[src/rtl/demux_1to4_64bit.sv]
// Registered 1-to-N demultiplexer: one valid/ready input stream is steered by a
// per-word tag into N one-entry output channels, each with its own handshake.

module demux_chan #(
  parameter int WIDTH     = 64,
  parameter int CNT_WIDTH = 16
) (
  input  logic                 clk,
  input  logic                 rst,
  input  logic                 flush,
  input  logic                 load,
  input  logic [WIDTH-1:0]     din,
  input  logic                 ready,
  output logic                 valid,
  output logic [WIDTH-1:0]     data,
  output logic [CNT_WIDTH-1:0] cnt
);
  // load never coincides with flush because in_ready is gated by flush upstream
  always_ff @(posedge clk or posedge rst) begin
    if (rst) begin
      valid <= 1'b0;
      data  <= '0;
      cnt   <= '0;
    end else begin
      if (load) begin
        data <= din;
        cnt  <= cnt + CNT_WIDTH'(1);
      end
      if (flush)      valid <= 1'b0;
      else if (load)  valid <= 1'b1;
      else if (ready) valid <= 1'b0;
    end
  end
endmodule

module demux_1to4_64bit #(
  parameter int WIDTH     = 64,
  parameter int SEL_WIDTH = 2,
  parameter int NUM_OUT   = 4,
  parameter int CNT_WIDTH = 16
) (
  input  logic                           clk,
  input  logic                           rst,
  input  logic                           flush,
  input  logic [WIDTH-1:0]               in_data,
  input  logic [SEL_WIDTH-1:0]           in_sel,
  input  logic                           in_valid,
  output logic                           in_ready,
  output logic [NUM_OUT*WIDTH-1:0]       out_data,
  output logic [NUM_OUT-1:0]             out_valid,
  input  logic [NUM_OUT-1:0]             out_ready,
  output logic [NUM_OUT*CNT_WIDTH-1:0]   acc_cnt
);
  logic [NUM_OUT-1:0][WIDTH-1:0]     data_q;
  logic [NUM_OUT-1:0][CNT_WIDTH-1:0] cnt_q;
  logic [NUM_OUT-1:0]                vld_q;
  logic [NUM_OUT-1:0]                load;
  logic                              in_fire;

  // Only the addressed channel gates the input; other stalls are invisible here
  assign in_ready = !flush && (!vld_q[in_sel] || out_ready[in_sel]);
  assign in_fire  = in_valid && in_ready;

  for (genvar k = 0; k < NUM_OUT; k++) begin : g_chan
    assign load[k] = in_fire && (in_sel == SEL_WIDTH'(k));
    demux_chan #(.WIDTH(WIDTH), .CNT_WIDTH(CNT_WIDTH)) u_chan (
      .clk   (clk),
      .rst   (rst),
      .flush (flush),
      .load  (load[k]),
      .din   (in_data),
      .ready (out_ready[k]),
      .valid (vld_q[k]),
      .data  (data_q[k]),
      .cnt   (cnt_q[k])
    );
  end

  assign out_valid = vld_q;
  assign out_data  = data_q;
  assign acc_cnt   = cnt_q;
endmodule

[config.mk]
export PLATFORM = asap7
export DESIGN_NAME = demux_1to4_64bit
export DESIGN_NICKNAME = d
export VERILOG_FILES = /design/src/rtl/demux_1to4_64bit.sv
export SDC_FILE = /design/constraint.sdc
export NUM_CORES = 1
export LEC_CHECK = 0
export BUFFER_PORTS_ARGS = -buffer_cell BUFx2_ASAP7_75t_R
export CORE_ASPECT_RATIO = 1.1
export CORE_MARGIN = 1
export CORE_UTILIZATION = 51
export CORNER = BC
export CTS_BUF_LIST = BUFx2_ASAP7_75t_R
export DETAILED_ROUTE_END_ITERATION = 8
export PLACE_DENSITY_LB_ADDON = 0.12
export SKIP_LAST_GASP = 1
export SYNTH_ARGS = -nofsm -noshare
export SYNTH_HDL_FRONTEND = slang
export SYNTH_SLANG_ARGS = --single-unit
[constraint.sdc]
# times in ps, capacitances in fF
create_clock -name clk -period 690 [get_ports clk]
set_clock_uncertainty 20 [all_clocks]
set_input_delay 138 -clock clk [delete_from_list [all_inputs] [get_ports clk]]
set_output_delay 138 -clock clk [all_outputs]
set_load 1 [all_outputs]
* After elaboration in Yosys (flattened, before gate mapping)
Index checks and enable logic that the tools add are counted.
Word-level totals: bits in registers 324, input bits 74, output and inout bits 325, word-level logic and storage cells 50
Operators by class: $add $sub $neg 4, $lt $le $gt $ge 1, equal/unequal tests 3, mux-type cells 16, reductions and logical operators 14
Operators by type and width (number):
- $add 16x1->16 const B | 4
- $mux 1 | 14
- $reduce_bool 3->1 | 4
- $logic_and 1x1->1 | 6
- $bmux 1 s2 | 2
- $eq 2x2->1 const B | 2
- $lt 2x3->1 const B | 1
- $eq 2x1->1 const B | 1
- $logic_not 1->1 | 2
- $logic_not 2->1 | 1
- $logic_or 1x1->1 | 1

* Logic depth before layout (Yosys ltp)
Gate-level depths: netlist (run 1).
depth after elaboration 9, mapped depth 8, mapped depth without buffers 5

* Modules after synthesis
Synthesis (run 1) repeated with hierarchy kept, for this count alone.
Unflattened totals: cell total of the unflattened synthesis 1410, area total of the unflattened synthesis 211.337 sq um
By module, submodules not included:
- demux_chan | times used 4, cells an instance 347, area an instance 52.357 sq um, seq. area each 30.705 sq um
- demux_1to4_64bit | times used 1, cells an instance 22, area an instance 1.910 sq um, seq. area each 0.000 sq um

* Worst setup path after synthesis (run 1)
No wires, ideal clock.
path kind in2out, from input port in_sel[0], to output port in_ready, data arrival time 215.3 ps, data required time 532.0 ps, path slack 316.7 ps, cell stages on the path 4, path buffers 1, cell sequence BUFx6f > OR3x1 > OA211x2 > OA21x2
On the way: cells in the longest elaborated chain, start to end 5, elaborated cells between the ends (all ways) 7, classes of those cells 4 x mux; 3 x reduce/logical
Ends and longest elaborated chain:
- start: declaration | RTL line 46 | input logic [SEL_WIDTH-1:0] in_sel,
- $bmux 1 s2 | RTL line 61 | assign in_ready = !flush && (!vld_q[in_sel] || out_ready[in_sel]);
- $mux 1 (implied by the code) | RTL line 61
- $logic_not 1->1 | RTL line 61
- $logic_or 1x1->1 * | RTL line 61
- $logic_and 1x1->1 * | RTL line 61
- end: declaration | RTL line 48 | output logic in_ready,
Mark *: on every way between the ends. The rest lies on a longest branch, timed or not. The select of a mux whose other input is x is not followed.

* Final worst setup path (run 1)
from input port flush, to register g_chan[1].u_chan.data[31]
On the way: cells in the longest elaborated chain, start to end 4
Ends and longest elaborated chain:
- start: declaration | RTL line 44 | input logic flush,
- $logic_not 1->1 | RTL line 61
- $logic_and 1x1->1 | RTL line 61
- $logic_and 1x1->1 | RTL line 62 | assign in_fire = in_valid && in_ready;
- $logic_and 1x1->1 | RTL line 65 | assign load[k] = in_fire && (in_sel == SEL_WIDTH'(k));
- end signal: assignment | RTL line 26 | data <= din;
- end: declaration | RTL line 15 | output logic [WIDTH-1:0] data,
Every way passes these cells. A chain may end at the register's enable or synchronous reset.

==> results of run 1 <==
[cell families (layout without fill, tap and decap cells)]
family	count (synthesis)	count (layout)
buffers and inverters	409	838
AO/OA/AOI/OAI	406	406
flip-flops	324	324
AND/OR/NAND/NOR	225	225
XOR/XNOR	52	52
other	1	324
[worst max-delay path, stage by stage]
cell and delay (ps):
BUFx2 17, INVx1 20, AND3x2 71, NAND2x2 129, OA21x2 36
[layout by cell type, fill, tap and decap left out]
cell type and count:
AND2x2 15, AND3x1 4, AND3x2 1, AND4x1 1, AND5x1 2, AO21x1 128, AO32x1 2, AOI21x1 2
BUFx2 482, BUFx3 7, BUFx6f 3, DFFASRHQNx1 324, INVx1 329, INVx2 16, INVx6 1, NAND2x1 131
NAND2x2 2, NAND3x1 1, NOR2x1 8, OA211x2 3, OA21x2 258, OAI21x1 13, OR2x2 8, OR3x1 22
OR4x1 22, OR4x2 2, OR5x1 6, TIEHIx1 324, XNOR2x1 9, XNOR2x2 43
[how the worst max path moves through the flow]
stage,start,end,slack (ps),cells past startpoint
floorplan,rst,g_chan[0].u_chan.cnt[0],226,1
global placement,flush,g_chan[1].u_chan.cnt[3],196,6
detailed placement,flush,g_chan[1].u_chan.cnt[3],198,6
CTS,flush,g_chan[1].u_chan.cnt[3],279,6
global route,flush,g_chan[1].u_chan.cnt[3],277,6
finish,flush,g_chan[1].u_chan.data[31],278,5
[registers in the layout (all words and copies together), names as in the netlist]
register and flops:
g_chan.u_chan.data 256, g_chan.u_chan.valid 4, g_chan.u_chan.cnt 64
[where the power goes]
part / switching (mW) / total (mW) / leakage [nW] / internal, mW
Combinational: 0.291 / 0.656 / 77.5 / 0.364
Sequential: 0.0923 / 0.915 / 39.1 / 0.823
Clock: 0.263 / 0.427 / 4.17 / 0.164
[layout make-up]
type	instances	area, µm²	share of cell area, %
flip-flops and latches	324	123	46.9
multi-input cells	683	68.8	26.3
repair buffers	408	30.1	11.5
inverters	330	14.5	5.54
tie cells	324	14.2	5.41
clock buffers	84	6.12	2.34
well taps	156	4.55	1.74
clock inverters	16	0.933	0.356
[per-layer routing]
metal	wire length (µm)	up-vias	track usage [%]
M7	0	-	0
M6	0	0	0
M5	222	2	3.62
M4	759	277	5.27
M3	2490	1244	24.4
M2	1720	8526	27.7
M1	-	5477	-
==> reports/qor_table.md, run 1 <==
| Quantity | Value |
|:---|:---|
| Final cell area excluding filler cells | 262 µm² |
| Maximum net fanout on the critical path | 68 |
| Maximum number of pins on one net before global-route repair | 134 |
| Register area share after synthesis | 58.0% |
| Worst vdd ir | 1.97 mV |
| H-tree level count | 2 |
| Total negative setup slack | 0 ps |
| Design Power | 2.00 mW |
| Total Nets Final | 2,198 |
| Most used standard cells in the synthesized netlist | INVx1, DFFASRHQNx1, OA21x2 |
| Fillcell total | 2,258 |
| Drc violations | 0 |
| Final RePlAce weighted congestion | 0.577 |
| Total routing resource utilization after global routing | 12.3% |
| Area enclosed by the die boundary | 501 µm² |
| R2R Setup Slk | 309 ps |
| Tightest Pin Transition | 254 ps |
| TritonCTS clock tree | built |
| Result of the run | finished, final reports clean |
| Gr ovfl total | 0 |
| I/O pin count | 399 |
| Setup repair after global routing missed its margin | false |
| Post-route clock period utilization | 59.7% |
| Final hold viol count | 0 |
| First-pass DRT Iterations | 3 |
| Port Buf Inserts | 398 |
| Number of global-route vias before repair | 14.3k |
| Worst hold path cell count | 2 |
| Placed cell area | 255 µm² |
| Cells resized by post-CTS repair | 0 |
| Clock-pin slew on the worst setup and hold paths | 21 ps |
| Post-layout instance count excluding filler cells | 2,325 |
| XOR/XNOR Fraction of Synth Area | 4.00% |
| Max transition margin | 20.6% |
| Top cell type's share of synthesized area | 58.0% |
| Die height | 23.4 µm |
| Max-slew violation total from the final report | 0 |
| Mean instance size in the synthesized netlist | 0.150 µm² |
| Number of buffers inserted for hold repair after clock tree synthesis | 0 |
| Total half-perimeter wirelength after legalization and detailed placement | 3.63 mm |
| Leak pwr | 121 nW |
| Hold/Removal Path Class | flop to flop |
| Cell at the root of the clock tree | BUFx2 |
| Post-CTS Setup Bufs | 0 |
| Detail Route Antenna Nets | 0 |
| Post-synth cell types | 25 |
| Die span in x | 21.4 µm |
| Fraction of the core area covered by cells at the end of the flow | 64.2% |
| Via total after detailed routing | 15.5k |
| R2R Path Start | g_chan[1].u_chan.valid |
| Smallest setup slack after layout | 278 ps |
| Layout overhead on the synthesized area | 23.7% |
| Main combinational cell family by area after synthesis | compound AO/OA/AOI/OAI gates |
| Clock Tree Buf Depth | 3 |
| Starting Density | 51.9% |
| Proportion of register bits with asynchronous set or reset after synthesis | 100% |
| Core region area | 408 µm² |
| Share of synthesized cell area in and, or, nand and nor gates | 9.61% |
| Worst hold slack after final layout | 22.6 ps |
| Drt wl/cell | 2.23 µm |
| Num rows | 78 |
| Total Wirelength | 5.19 mm |
| R2r worst-path depth | 4 |
| Cts bufs inserted | 53 |
| Endpoint arrival time on the critical path | 452 ps |
| Top flip-flop cell by instance count after synthesis | DFFASRHQNx1 |
| Endpoint of the worst hold path | g_chan[2].u_chan.cnt[15] |
| Ratio of total power to cell area | 7630 nW/µm² |
| Post-synthesis compound-gate area fraction | 18.8% |
| Worst hold path startpoint | g_chan[2].u_chan.cnt[15] |
| TritonCTS sink count | 324 |
| Cell count after synthesis | 1,417 |
| Largest area contributor in the netlist | DFFASRHQNx1 |
| Area contributors post-synth | DFFASRHQNx1, OA21x2, INVx1, NAND2x1, AO21x1 |
| Post-route minimum period | 412 ps |
| Register bit count reported by yosys | 324 |
| Maximum operating frequency | 2.43 GHz |
| Fraction of final layout cells sized beyond drive strength 1 | 38.8% |
| Nature of the critical path endpoint | flop |
| Number of endpoints failing setup at the final stage | 0 |
| Number of DRC markers after the initial detailed-route iteration | 379 |
| Wire length of the first global-routing pass | 7.92 mm |
| Data required time at the worst endpoint | 730 ps |
| Clock Latency Late Sink | 78 ps |
| Critical path class | input pin to flop |
| DP Worst Slack | 198 ps |
| Number of warnings issued by yosys | 1 |
| Reg2Reg Capture Point | g_chan[1].u_chan.data[31] |
| Count of max-cap constraint violations | 0 |
| Adder and majority cell fraction of the synthesized area | 0% |
| Avg Vias per Cell | 6.68 |
| Launching element type of the critical path | input pin |
| Cell area after synthesis | 212 µm² |
| Most common cell in the synthesized netlist | INVx1 |
| Placed Cells incl. Taps | 2,225 |
| Diodes inserted | 0 |
No activity file was read; power rests on OpenSTA's default activity.
==> run 2: changes to the inputs <==
--- a/config.mk
+++ b/config.mk
@@ -8,7 +8,7 @@
 export BUFFER_PORTS_ARGS = -buffer_cell BUFx2_ASAP7_75t_R
 export CORE_ASPECT_RATIO = 1.1
 export CORE_MARGIN = 1
-export CORE_UTILIZATION = 51
+export CORE_UTILIZATION = 55
 export CORNER = BC
 export CTS_BUF_LIST = BUFx2_ASAP7_75t_R
 export DETAILED_ROUTE_END_ITERATION = 8
==> constraint.sdc (replaced) <==
# times in ps, capacitances in fF
create_clock -name clk -period 380 [get_ports clk]
set_clock_uncertainty 20 [all_clocks]
set_input_delay 76 -clock clk [delete_from_list [all_inputs] [get_ports clk]]
set_output_delay 76 -clock clk [all_outputs]
set_load 1 [all_outputs]
==> run 2 against run 1 <==
  * Register-to-register slack got worse by 250 ps
  * Non-clock buffer count rose by 84
  * Sequential power rose by 81%
  * Utilization rose by 6.7 points
  * Setup slack got worse by 220 ps
  * Critical endpoint is now g_chan[3].u_chan.data[25]
==> reports/qor_table.md, run 2 (synthesis results as in run 1) <==
| Quantity | Value |
|:---|:---|
| Number of DRC markers after the initial detailed-route iteration | 414 |
| Nature of the critical path endpoint | flop |
| Post-route clock period utilization | 84.9% |
| Port Buf Inserts | 398 |
| Layout overhead on the synthesized area | 26.6% |
| Hold/Removal Path Class | input pin to asynchronous set/reset pin |
| Placed cell area | 257 µm² |
| Post-layout instance count excluding filler cells | 2,392 |
| Max transition margin | 9.22% |
| R2r worst-path depth | 5 |
| H-tree level count | 2 |
| Critical path class | flop to flop |
| Post-route minimum period | 323 ps |
| TritonCTS sink count | 324 |
| Wire length of the first global-routing pass | 7.89 mm |
| Fillcell total | 2,006 |
| Total half-perimeter wirelength after legalization and detailed placement | 3.69 mm |
| Clock-pin slew on the worst setup and hold paths | 20 ps |
| Result of the run | finished, final reports clean |
| Cell chain of the critical path | NOR2x1, OR4x2, BUFx24, NAND2x1, OA21x2 |
| Diodes inserted | 0 |
| Total Nets Final | 2,282 |
| Final hold viol count | 0 |
| Detail Route Antenna Nets | 0 |
| Clock Latency Late Sink | 75 ps |
| Max reg flops | 256 |
| Worst vdd ir | 3.16 mV |
| Tightest Pin Transition | 290 ps |
| Final cell area excluding filler cells | 268 µm² |
| I/O pin count | 399 |
| Leading cell type in the layout, fill and taps excluded | BUFx2 |
| Number of global-route vias before repair | 14.7k |
| R2R Path Start | g_chan[3].u_chan.valid |
| Data required time at the worst endpoint | 418 ps |
| First-pass DRT Iterations | 4 |
| Placed Cells incl. Taps | 2,231 |
| Top flop regs | g_chan.u_chan.data: 256 flops, g_chan.u_chan.cnt: 64 flops, g_chan.u_chan.valid: 4 flops |
| Cell at the root of the clock tree | BUFx2 |
| Most frequent cells in the layout | BUFx2, INVx1, DFFASRHQNx1, TIEHIx1, OA21x2 |
| Cts bufs inserted | 53 |
| Cell type of the slowest stage on the worst timing path | DFFASRHQNx1 |
| Reg2Reg Capture Point | g_chan[3].u_chan.data[25] |
| Fraction of final layout cells sized beyond drive strength 1 | 40.8% |
| Post-CTS Setup Bufs | 0 |
| Launching element type of the critical path | flop |
| R2R Setup Slk | 57 ps |
| Num rows | 75 |
| Count of max-cap constraint violations | 0 |
| Total Wirelength | 5.16 mm |
| Register bank with the most flops | g_chan.u_chan.data |
| Maximum operating frequency | 3.10 GHz |
| Die height | 22.6 µm |
| Largest stage delay on the critical path | 49 ps |
| Via total after detailed routing | 15.9k |
| Endpoint arrival time on the critical path | 360 ps |
| TritonCTS clock tree | built |
| Total routing resource utilization after global routing | 13.1% |
| Maximum net fanout on the critical path | 89 |
| Design Power | 3.60 mW |
| Avg Vias per Cell | 6.66 |
| Area enclosed by the die boundary | 468 µm² |
| Starting Density | 56.0% |
| Max-slew violation total from the final report | 0 |
| Number of endpoints failing setup at the final stage | 0 |
| Total negative setup slack | 0 ps |
| Clock Tree Buf Depth | 3 |
| Gr ovfl total | 0 |
| Leak pwr | 126 nW |
| Die span in x | 20.7 µm |
| Setup repair after global routing missed its margin | false |
| Maximum number of pins on one net before global-route repair | 90 |
| Drc violations | 0 |
| Core region area | 378 µm² |
| Ratio of total power to cell area | 13,400 nW/µm² |
| Drt wl/cell | 2.16 µm |
| Final RePlAce weighted congestion | 0.585 |
==> run 2: cell count changes in the layout (fill, tap and decap cells not counted), sizes merged <==
cell  change
BUF      +74
INV       -1
==> run 2: where the power goes <==
group,total (mW),internal (mW),switching (mW)
Sequential,1.66,1.49,0.169
Combinational,1.21,0.678,0.535
Clock,0.722,0.265,0.457
Total,3.60,2.44,1.16
==> run 2: worst max-delay path by stage <==
stage	start	to	slack [ps]	cells past startpoint
after floorplan	rst	g_chan[0].u_chan.cnt[0]	83	1
after CTS	g_chan[0].u_chan.valid	in_ready	69	4
after global placement	in_sel[0]	g_chan[2].u_chan.cnt[0]	81	6
after global routing	g_chan[0].u_chan.valid	in_ready	60	4
final	g_chan[3].u_chan.valid	g_chan[3].u_chan.data[25]	57	5
after detailed placement	in_sel[0]	g_chan[2].u_chan.cnt[0]	74	6
==> run 2: stage by stage <==
stage | worst slack (ps) | hold WS (ps) | util (%)
final | 57.3 | 7.65 | 70.9
after global routing | 59.7 | 0.354 | 70.9
after CTS | 68.7 | 4.31 | 70.9
after detailed placement | 74.4 | 22.5 | 67.8
after global placement | 80.8 | 22.0 | 67.8
after floorplan | 83.5 | 21.9 | -
==> run 2: cell type report <==
cell class                 count  area [µm²]  area share, %
clock inverter                15       0.875          0.326
timing repair buffer         492        37.1           13.8
clock buffer                  74        5.39           2.01
multi-input combinational    683        68.8           25.7
sequential                   324         123           45.8
tie                          324        14.2           5.29
inverter                     330        14.5           5.41
tap                          150        4.37           1.63
==> run 2: per-layer routing <==
metal  track usage (%)  up-vias  wire length, µm
M1                   -     5631                -
M5                4.48        0              285
M2                29.5     8687             1680
M7                   0        -                0
M4                5.23      285              757
M6                   0        0                0
M3                26.0     1328             2440
==> run 2: what timing repair did <==
action	CTS	global route
endpoints found under the hold margin	278	0
gates resized for setup	0	0
hold buffers	72	0
==> run 2: worst max-delay path, delay by kind of cell, from the launching register on <==
family / cells / cell delay (ps)
flops: 1 / 49
simple gates: 3 / 95
buf+inv: 1 / 29
compound gates: 1 / 21
